--- src/rtl/gyro_adc_sampler_if.sv ---
// gyro_adc_sampler_if
// SPI bus between the gyro sampler (master) and the 8-channel 12-bit ADC
// (slave).
//   adc_cs_n  : chip select, active low
//   adc_sclk  : SPI clock, idles high
//   adc_din   : control word from the sampler to the ADC (MOSI)
//   adc_dout  : conversion data from the ADC to the sampler (MISO)
interface gyro_adc_sampler_if;
  logic adc_cs_n;
  logic adc_sclk;
  logic adc_din;
  logic adc_dout;

  modport master (
    output adc_cs_n,
    output adc_sclk,
    output adc_din,
    input  adc_dout
  );

  modport slave (
    input  adc_cs_n,
    input  adc_sclk,
    input  adc_din,
    output adc_dout
  );
endinterface

--- src/rtl/gyro_adc_sampler.sv ---
// gyro_adc_sampler
// Every SAMPLE_PERIOD clocks, runs a burst of four 16-clock SPI frames on a
// 12-bit ADC. The frames address CH_X, CH_Y, CH_Z and CH_Z. The ADC returns
// the conversion for the address sent in the previous frame. Frame 0 data is
// therefore thrown away, and frames 1..3 carry x, y and z.
//
// Ports:
//   clk, reset        : single clock; synchronous active-high reset
//   enable            : allows a period tick to start a new burst
//   adc               : SPI bus, master modport of gyro_adc_sampler_if
//   gyroscope_data_*  : raw 12-bit codes, zero-extended to 32 bits
//   data_valid        : one-cycle pulse when the three outputs load
//   busy              : burst in progress, including the data_valid cycle
//
// Build option: GYRO_ADC_SAMPLER_AVG_EN adds per-axis accumulators. With it,
// the outputs are the mean of four bursts and data_valid pulses on every
// fourth burst only.
module gyro_adc_sampler #(
  parameter int unsigned CLK_DIV       = 32'd8,
  parameter int unsigned SAMPLE_PERIOD = 32'd196078,
  parameter logic [2:0]  CH_X          = 3'd0,
  parameter logic [2:0]  CH_Y          = 3'd1,
  parameter logic [2:0]  CH_Z          = 3'd2
) (
  input  logic               clk,
  input  logic               reset,
  input  logic               enable,
  gyro_adc_sampler_if.master adc,
  output logic [31:0]        gyroscope_data_x,
  output logic [31:0]        gyroscope_data_y,
  output logic [31:0]        gyroscope_data_z,
  output logic               data_valid,
  output logic               busy
);

  typedef enum logic [2:0] {
    IDLE  = 3'd0,
    SETUP = 3'd1,
    SHIFT = 3'd2,
    GAP   = 3'd3,
    DONE  = 3'd4
  } state_t;

  localparam logic [7:0]  DIV_LAST    = 8'(CLK_DIV - 32'd1);
  localparam logic [31:0] PERIOD_LAST = 32'(SAMPLE_PERIOD - 32'd1);

  state_t      state_r;
  state_t      state_next_s;
  logic [31:0] timer_r;
  logic [7:0]  div_r;
  logic [4:0]  half_r;       // SCLK half-period index within SHIFT; even = low half
  logic [4:0]  half_next_s;
  logic [1:0]  frame_r;
  logic [11:0] shift_r;      // only 12 bits kept: the 4 leading bits fall off the top
  logic [11:0] x_cap_r;
  logic [11:0] y_cap_r;
  logic [11:0] z_cap_r;
  logic        tick_s;
  logic        start_s;
  logic        div_last_s;
  logic        sample_s;
  logic        capture_s;
  logic        load_s;
  logic [2:0]  addr_s;
  logic [15:0] word_s;
  logic [3:0]  bit_idx_s;
  logic        cs_n_next_s;
  logic        sclk_next_s;
  logic        din_next_s;
  logic        cs_n_r;
  logic        sclk_r;
  logic        din_r;

  assign adc.adc_cs_n = cs_n_r;
  assign adc.adc_sclk = sclk_r;
  assign adc.adc_din  = din_r;

  assign tick_s     = (timer_r == PERIOD_LAST);
  assign start_s    = tick_s && enable && (state_r == IDLE);
  assign div_last_s = (div_r == DIV_LAST);
  // The SCLK rising edge is the clock that ends an even (low) half-period.
  assign sample_s   = (state_r == SHIFT) && div_last_s && !half_r[0];
  assign capture_s  = (state_r == SHIFT) && (state_next_s == GAP);
  assign load_s     = (state_r == GAP) && (state_next_s == DONE);

  // Burst period timer; the wrap cycle is the tick
  always_ff @(posedge clk) begin
    if (reset) begin
      timer_r <= 32'd0;
    end else if (tick_s) begin
      timer_r <= 32'd0;
    end else begin
      timer_r <= timer_r + 32'd1;
    end
  end

  // FSM state register
  always_ff @(posedge clk) begin
    if (reset) begin
      state_r <= IDLE;
    end else begin
      state_r <= state_next_s;
    end
  end

  // FSM next-state logic
  always_comb begin
    state_next_s = state_r;
    case (state_r)
      IDLE: begin
        if (start_s) state_next_s = SETUP;
        else         state_next_s = IDLE;
      end
      SETUP: begin
        if (div_last_s) state_next_s = SHIFT;
        else            state_next_s = SETUP;
      end
      SHIFT: begin
        if (div_last_s && (half_r == 5'd31)) state_next_s = GAP;
        else                                 state_next_s = SHIFT;
      end
      GAP: begin
        if (div_last_s) begin
          if (frame_r != 2'd3) state_next_s = SETUP;
          else                 state_next_s = DONE;
        end else begin
          state_next_s = GAP;
        end
      end
      DONE:    state_next_s = IDLE;
      default: state_next_s = IDLE;
    endcase
  end

  // Next values of the SPI pins. They are derived from the next state, so the
  // registered pins line up with the state they belong to.
  always_comb begin
    half_next_s = 5'd0;
    addr_s      = CH_Z;
    if (state_r == SHIFT) begin
      if (div_last_s) half_next_s = half_r + 5'd1;
      else            half_next_s = half_r;
    end else begin
      half_next_s = 5'd0;
    end
    case (frame_r)
      2'd0:    addr_s = CH_X;
      2'd1:    addr_s = CH_Y;
      2'd2:    addr_s = CH_Z;
      2'd3:    addr_s = CH_Z;
      default: addr_s = CH_Z;
    endcase
    word_s    = {2'b00, addr_s, 11'd0};
    // The bit index advances only when half goes odd->even, i.e. on SCLK fall.
    bit_idx_s = 4'd15 - half_next_s[4:1];
    cs_n_next_s = !((state_next_s == SETUP) || (state_next_s == SHIFT));
    if (state_next_s == SHIFT) begin
      sclk_next_s = half_next_s[0];
      din_next_s  = word_s[bit_idx_s];
    end else begin
      sclk_next_s = 1'b1;
      din_next_s  = 1'b0;
    end
  end

  // Clock divider, half-period and frame counters
  always_ff @(posedge clk) begin
    if (reset) begin
      div_r   <= 8'd0;
      half_r  <= 5'd0;
      frame_r <= 2'd0;
    end else begin
      if (div_last_s || (state_r == IDLE) || (state_r == DONE)) begin
        div_r <= 8'd0;
      end else begin
        div_r <= div_r + 8'd1;
      end
      half_r <= half_next_s;
      if (state_r == IDLE) begin
        frame_r <= 2'd0;
      end else if ((state_r == GAP) && div_last_s) begin
        frame_r <= frame_r + 2'd1;
      end else begin
        frame_r <= frame_r;
      end
    end
  end

  // Registered SPI pins and busy flag
  always_ff @(posedge clk) begin
    if (reset) begin
      cs_n_r <= 1'b1;
      sclk_r <= 1'b1;
      din_r  <= 1'b0;
      busy   <= 1'b0;
    end else begin
      cs_n_r <= cs_n_next_s;
      sclk_r <= sclk_next_s;
      din_r  <= din_next_s;
      busy   <= (state_next_s != IDLE);
    end
  end

  // MISO shift register and per-frame capture (frame 0 is discarded)
  always_ff @(posedge clk) begin
    if (reset) begin
      shift_r <= 12'd0;
      x_cap_r <= 12'd0;
      y_cap_r <= 12'd0;
      z_cap_r <= 12'd0;
    end else begin
      if (sample_s) begin
        shift_r <= {shift_r[10:0], adc.adc_dout};
      end else begin
        shift_r <= shift_r;
      end
      if (capture_s) begin
        case (frame_r)
          2'd1:    x_cap_r <= shift_r;
          2'd2:    y_cap_r <= shift_r;
          2'd3:    z_cap_r <= shift_r;
          default: x_cap_r <= x_cap_r;
        endcase
      end else begin
        x_cap_r <= x_cap_r;
      end
    end
  end

`ifdef GYRO_ADC_SAMPLER_AVG_EN
  logic [13:0] acc_x_r;
  logic [13:0] acc_y_r;
  logic [13:0] acc_z_r;
  logic [1:0]  burst_cnt_r;
  logic [13:0] sum_x_s;
  logic [13:0] sum_y_s;
  logic [13:0] sum_z_s;

  assign sum_x_s = acc_x_r + {2'b00, x_cap_r};
  assign sum_y_s = acc_y_r + {2'b00, y_cap_r};
  assign sum_z_s = acc_z_r + {2'b00, z_cap_r};

  // Four-burst accumulation; every fourth burst publishes sum/4 and clears
  always_ff @(posedge clk) begin
    if (reset) begin
      acc_x_r          <= 14'd0;
      acc_y_r          <= 14'd0;
      acc_z_r          <= 14'd0;
      burst_cnt_r      <= 2'd0;
      gyroscope_data_x <= 32'd0;
      gyroscope_data_y <= 32'd0;
      gyroscope_data_z <= 32'd0;
      data_valid       <= 1'b0;
    end else if (load_s && (burst_cnt_r == 2'd3)) begin
      acc_x_r          <= 14'd0;
      acc_y_r          <= 14'd0;
      acc_z_r          <= 14'd0;
      burst_cnt_r      <= 2'd0;
      gyroscope_data_x <= {20'd0, sum_x_s[13:2]};
      gyroscope_data_y <= {20'd0, sum_y_s[13:2]};
      gyroscope_data_z <= {20'd0, sum_z_s[13:2]};
      data_valid       <= 1'b1;
    end else if (load_s) begin
      acc_x_r     <= sum_x_s;
      acc_y_r     <= sum_y_s;
      acc_z_r     <= sum_z_s;
      burst_cnt_r <= burst_cnt_r + 2'd1;
      data_valid  <= 1'b0;
    end else begin
      data_valid <= 1'b0;
    end
  end
`else
  // Every burst publishes its three codes and pulses data_valid
  always_ff @(posedge clk) begin
    if (reset) begin
      gyroscope_data_x <= 32'd0;
      gyroscope_data_y <= 32'd0;
      gyroscope_data_z <= 32'd0;
      data_valid       <= 1'b0;
    end else if (load_s) begin
      gyroscope_data_x <= {20'd0, x_cap_r};
      gyroscope_data_y <= {20'd0, y_cap_r};
      gyroscope_data_z <= {20'd0, z_cap_r};
      data_valid       <= 1'b1;
    end else begin
      data_valid <= 1'b0;
    end
  end
`endif

endmodule

--- src/flat_wrapper.sv ---
// flat-port wrapper written by rule: the top's interface ports become plain ports
module gyro_adc_sampler_flat 
#(
  parameter int unsigned CLK_DIV       = 32'd8,
  parameter int unsigned SAMPLE_PERIOD = 32'd196078,
  parameter logic [2:0]  CH_X          = 3'd0,
  parameter logic [2:0]  CH_Y          = 3'd1,
  parameter logic [2:0]  CH_Z          = 3'd2
)
  (clk, reset, enable, gyroscope_data_x, gyroscope_data_y, gyroscope_data_z, data_valid, busy, adc_adc_cs_n, adc_adc_sclk, adc_adc_din, adc_adc_dout);
  gyro_adc_sampler_if adc_i ();
  input  logic clk;
  input  logic reset;
  input  logic enable;
  output logic [31:0] gyroscope_data_x;
  output logic [31:0] gyroscope_data_y;
  output logic [31:0] gyroscope_data_z;
  output logic data_valid;
  output logic busy;
  output wire logic [$bits(adc_i.adc_cs_n)-1:0] adc_adc_cs_n;
  output wire logic [$bits(adc_i.adc_sclk)-1:0] adc_adc_sclk;
  output wire logic [$bits(adc_i.adc_din)-1:0] adc_adc_din;
  input wire logic [$bits(adc_i.adc_dout)-1:0] adc_adc_dout;
  assign adc_adc_cs_n = adc_i.adc_cs_n;
  assign adc_adc_sclk = adc_i.adc_sclk;
  assign adc_adc_din = adc_i.adc_din;
  assign adc_i.adc_dout = adc_adc_dout;
  gyro_adc_sampler #(.CLK_DIV(CLK_DIV), .SAMPLE_PERIOD(SAMPLE_PERIOD), .CH_X(CH_X), .CH_Y(CH_Y), .CH_Z(CH_Z)) u_core (.clk(clk), .reset(reset), .enable(enable), .adc(adc_i), .gyroscope_data_x(gyroscope_data_x), .gyroscope_data_y(gyroscope_data_y), .gyroscope_data_z(gyroscope_data_z), .data_valid(data_valid), .busy(busy));
endmodule
--- config.mk ---
export PLATFORM = asap7
export DESIGN_NAME = gyro_adc_sampler_flat
export DESIGN_NICKNAME = d
export VERILOG_FILES = /design/src/rtl/gyro_adc_sampler_if.sv /design/src/rtl/gyro_adc_sampler.sv /design/src/flat_wrapper.sv
export SDC_FILE = /design/constraint.sdc
export NUM_CORES = 1
export LEC_CHECK = 0
export BUFFER_PORTS_ARGS = -buffer_cell BUFx2_ASAP7_75t_R
export CORE_ASPECT_RATIO = 0.7
export CORE_MARGIN = 1
export CORE_UTILIZATION = 52
export CORNER = WC
export CTS_BUF_LIST = BUFx16f_ASAP7_75t_R
export DETAILED_ROUTE_END_ITERATION = 6
export PLACE_DENSITY = 0.78
export SLEW_MARGIN = 10
export SYNTH_ARGS = -nofsm -noshare
export SYNTH_HDL_FRONTEND = slang
export SYNTH_SLANG_ARGS = --single-unit
export TNS_END_PERCENT = 20
--- constraint.sdc ---
# times in ps, capacitances in fF
create_clock -name clk -period 521 [get_ports clk]
set_input_delay 104.2 -clock clk [delete_from_list [all_inputs] [get_ports clk]]
set_output_delay 104.2 -clock clk [all_outputs]
set_load 5 [all_outputs]
==> metrics.log <==
INFO  metric drc = 0
INFO  metric timing.final.max_slew_violations = 0
INFO  metric critPathCaptureType = flop
INFO  metric post-route-min-period = 500 ps
INFO  metric initialDrtViolationCount = 142
INFO  metric ys_types = 29
INFO  metric drt-pass1-iter-count = 4
INFO  metric setup_viol = 0
INFO  metric area_growth_syn_to_layout = 4.78%
INFO  metric class_of_the_tightest_hold_or_removal_check = primary input to flop
INFO  metric switchingPower = around 0.12 mW
INFO  metric synthesis.yosys.warnings = 1
INFO  metric critPathRequiredTime = just under 600 ps
INFO  metric design.final.nets = 733
INFO  metric numClockSinks = approximately 140
INFO  metric number_of_fillers_in_the_final_layout = between 800 and 900
INFO  metric r2r_slack = around 21 ps
INFO  metric grt_util_m4 = 0.0358
INFO  metric cts-buffers-inserted = 17
INFO  metric route.antenna.remaining_nets = 0
INFO  metric maximum_number_of_pins_on_one_net_before_global_route_repair = 47
INFO  metric seq_area_frac_synth = 0.431
INFO  metric synth.cell_area = between 90 and 100 sq um
INFO  metric r2r.worst_path.cells = 6
INFO  metric power_switching_share = 0.209
INFO  metric die_width = 18.0 um
INFO  metric postSynthCellCount = between 700 and 800
INFO  metric gr-max-usage-layer = M2
INFO  metric period_share = 0.959
INFO  metric setup.worst_path.class = flop to flop
INFO  metric initial_utilization = 0.528
INFO  metric die_h = 13.2 um
INFO  metric grt_use_m2 = 0.174
INFO  metric fraction_of_power_consumed_by_the_clock_network = 0.538
INFO  metric grt_pass1_wl = between 2000 and 2500 um
INFO  metric final_cell_count_no_fill = 822
INFO  metric viasPerCell = 6.64
INFO  metric seq_power_share = 0.430
INFO  metric die_area = 238 sq um
INFO  metric power_density = 5960 nW/um^2
INFO  metric core.rowCount = between 40 and 50
INFO  metric skew = 9.78 ps
INFO  metric worst_r2r_startpoint = u_core.timer_r[4]
INFO  metric share_comb_of_total_power = 0.033
INFO  metric gr-usage-m3 = 0.139
INFO  metric setup.worst_path.end = u_core.timer_r[30]
INFO  metric crit_start = u_core.timer_r[4]
INFO  metric worst_slew_margin_rel = 0.389
INFO  metric outcome = complete, no violations
INFO  metric power.internal = between 0.4 and 0.5 mW
INFO  metric total_overflow_reported_by_the_global_router = 0
INFO  metric root_buffer = BUFx16f_ASAP7_75t_R
INFO  metric cts_tree = done
INFO  metric worst_skew_pair.late_latency = between 80 and 90 ps
INFO  metric grt_pass1_vias = slightly above 5k
INFO  metric routabilityCongestion = between 0.5 and 0.6
INFO  metric placed_cells_incl_taps = roughly 790
INFO  metric core_region_area = roughly 180 sq um
INFO  metric portBuffers = 44
INFO  metric p_leak = ~1400 nW
INFO  metric grt.total_usage = 0.0763
INFO  metric route.vias.total = between 5k and 6k
INFO  metric synth.ff_latch_count = 138
INFO  metric crit-reg2reg-capture = u_core.timer_r[30]
INFO  metric clock_edge_transition_at_the_registers_on_the_reported_setup_and_hold_paths = ~16 ps
INFO  metric achievable-frequency = ~2 GHz
INFO  metric worst_hold_slack = between 50 and 60 ps
INFO  metric signal_arrival_time_at_the_worst_endpoint = approximately 560 ps
INFO  metric cp-start-kind = flop
INFO  metric crit_fanout = 8
INFO  metric layout.core_utilization = 0.553
INFO  metric ios = about 110
INFO  metric cts_buffer_depth = 2
INFO  metric proportion_of_layout_cells_with_a_drive_suffix_above_1 = 0.330
INFO  metric max-vdd-ir-drop = ~3.2 mV
INFO  metric setup_repair_after_global_routing_missed_its_margin = false
INFO  metric route.detailed.wl_per_inst = between 1.5 and 2 um
INFO  metric totalWireLength = between 1000 and 1500 um
INFO  metric cts.htree.levels = 4
INFO  metric synth.avg_cell_area = around 0.12 sq um
INFO  metric timing_hold_violations_final = 0
INFO  metric dp.final_hpwl = roughly 1100 um
INFO  metric worstMarginPinSlew = 195 ps
INFO  metric drv.max_cap_violation_count = 0
INFO  metric cts-hold-fix-buffers = 0
INFO  metric num_antenna_cells = 0
==> kinds of logic (layout without fill, tap and decap cells) <==
kind of cell / after synthesis / count (layout) / synth area share
XOR/XNOR: 17 / 17 / 0.0292
AO/OA/AOI/OAI: 109 / 109 / 0.135
other: 1 / 60 / 0.000468
AND/OR/NAND/NOR: 234 / 234 / 0.227
buffers and inverters: 258 / 182 / 0.178
flip-flops: 138 / 138 / 0.431
==> power groups by stage <==
stage	sequential [mW]	combinational (mW)	clock, mW
final	0.250	0.0190	0.313
after CTS	0.251	0.0187	0.315
after global placement	0.257	0.0186	0
after floorplan	0.257	0.0232	0
after global routing	0.250	0.0198	0.324
after detailed placement	0.257	0.0187	0
==> worst min-delay path by stage <==
stage                               endpoint                from  cells after the start  slack [ps]
after floorplan           u_core.timer_r[15]  u_core.timer_r[15]                      2          95
after global placement    u_core.timer_r[15]  u_core.timer_r[15]                      2          97
after detailed placement  u_core.timer_r[15]  u_core.timer_r[15]                      2         100
after CTS                        u_core.busy               reset                      2          59
after global routing             u_core.busy               reset                      2          60
final                            u_core.busy               reset                      2          60
==> through the flow <==
| stage | power, mW | instance area, sq um | setup WS, ps | setup TNS (ps) |
|---|---|---|---|---|
| 2_1_floorplan | 0.280 | 96.0 | -5.91 | -13.2 |
| 3_3_place_gp | 0.275 | 90.8 | 34.3 | 0 |
| 3_5_place_dp | 0.275 | 90.8 | 24.6 | 0 |
| 4_1_cts | 0.584 | 97.8 | 23.8 | 0 |
| 5_1_grt | 0.594 | 97.8 | 8.83 | 0 |
| 6_report | 0.583 | 97.8 | 21.3 | 0 |
==> layout by cell type (no fill, tap or decap), types with 2 or more instances in the layout <==
cell type             synthesis  layout
DFFHQNx1_ASAP7_75t_R        138     138
NAND2x1_ASAP7_75t_R         110     110
OA211x2_ASAP7_75t_R          88      88
INVx1_ASAP7_75t_R            81      82
BUFx2_ASAP7_75t_R           173      63
TIELOx1_ASAP7_75t_R           1      60
AND3x1_ASAP7_75t_R           35      35
AND2x2_ASAP7_75t_R           21      21
BUFx16f_ASAP7_75t_R           0      20
OR3x1_ASAP7_75t_R            18      18
OR2x2_ASAP7_75t_R            14      13
OAI21x1_ASAP7_75t_R          12      12
XOR2x2_ASAP7_75t_R           11      11
OR4x1_ASAP7_75t_R            10      10
INVx2_ASAP7_75t_R             0       9
NOR2x1_ASAP7_75t_R            9       9
XNOR2x2_ASAP7_75t_R           6       6
AND5x1_ASAP7_75t_R            4       4
AO21x1_ASAP7_75t_R            4       4
AND4x1_ASAP7_75t_R            4       4
OR5x1_ASAP7_75t_R             4       4
BUFx6f_ASAP7_75t_R            1       4
BUFx3_ASAP7_75t_R             2       4
NOR3x1_ASAP7_75t_R            2       2
OA21x2_ASAP7_75t_R            2       2
AOI21x1_ASAP7_75t_R           2       2
==> repair_timing <==
action | in CTS | in global routing
hold endpoints to repair | 0 | 0
setup buffers | 0 | 0
endpoints found under the setup margin | 0 | 2
resized for setup | 0 | 1
==> metal layers <==
metal  wire, um  share of wire
M2          579           0.39
M3          689           0.46
M4          163           0.11
M5           51          0.034
M6            0              0
M7            0              0
==> state kept, by name, summed over array words and instances, names as in the netlist <==
signal and cells:
u_core.busy 1, u_core.x_cap_r 12, u_core.adc.adc_sclk 1, u_core.gyroscope_data_x 12
u_core.y_cap_r 12, u_core.gyroscope_data_y 12, u_core.state_r 3, u_core.adc.adc_cs_n 1
u_core.timer_r 32, u_core.div_r 8, u_core.half_r 5, u_core.z_cap_r 12
u_core.gyroscope_data_z 12, u_core.adc.adc_din 1, u_core.shift_r 12, u_core.frame_r 2
==> area by class of cell <==
cell class / count / area (sq um) / share of cell area
repair buffers: 71 / 5.53 / 0.0565
multi-input cells: 360 / 36.5 / 0.373
tie cells: 60 / 2.62 / 0.0268
well taps: 82 / 2.39 / 0.0244
clock inverters: 10 / 0.554 / 0.00566
clock buffers: 20 / 6.42 / 0.0656
inverters: 81 / 3.56 / 0.0364
flip-flops and latches: 138 / 40.2 / 0.411
==> Yosys cell counts <==
cell type | number | area [sq um]
AND3x2_ASAP7_75t_R | 1 | 0.102
NAND3x1_ASAP7_75t_R | 1 | 0.160
OR4x1_ASAP7_75t_R | 10 | 1.02
DFFHQNx1_ASAP7_75t_R | 138 | 40.2
INVx1_ASAP7_75t_R | 81 | 3.54
AOI21x1_ASAP7_75t_R | 2 | 0.233
BUFx6f_ASAP7_75t_R | 1 | 0.146
NOR3x1_ASAP7_75t_R | 2 | 0.321
AND5x1_ASAP7_75t_R | 4 | 0.467
OR3x2_ASAP7_75t_R | 1 | 0.102
NAND2x1_ASAP7_75t_R | 110 | 9.62
OAI21x1_ASAP7_75t_R | 12 | 1.40
AND3x1_ASAP7_75t_R | 35 | 3.06
AND4x1_ASAP7_75t_R | 4 | 0.408
AO21x1_ASAP7_75t_R | 4 | 0.350
BUFx3_ASAP7_75t_R | 2 | 0.175
OR5x1_ASAP7_75t_R | 4 | 0.467
NOR2x1_ASAP7_75t_R | 9 | 0.787
BUFx2_ASAP7_75t_R | 173 | 12.6
OR2x2_ASAP7_75t_R | 14 | 1.22
BUFx4f_ASAP7_75t_R | 1 | 0.117
AOI211x1_ASAP7_75t_R | 1 | 0.175
AND2x2_ASAP7_75t_R | 21 | 1.84
XNOR2x2_ASAP7_75t_R | 6 | 0.962
TIELOx1_ASAP7_75t_R | 1 | 0.0437
XOR2x2_ASAP7_75t_R | 11 | 1.76
OA211x2_ASAP7_75t_R | 88 | 10.3
OR3x1_ASAP7_75t_R | 18 | 1.57
OA21x2_ASAP7_75t_R | 2 | 0.204
==> critical path, cell delays in order (launching register included) <==
cell and delay [ps]:
DFFHQNx1_ASAP7_75t_R 88, OR5x1_ASAP7_75t_R 84, OR3x2_ASAP7_75t_R 74, OR3x1_ASAP7_75t_R 59
OR4x1_ASAP7_75t_R 79, XOR2x2_ASAP7_75t_R 59, AND2x2_ASAP7_75t_R 28
(Power assumes the default switching activity.)
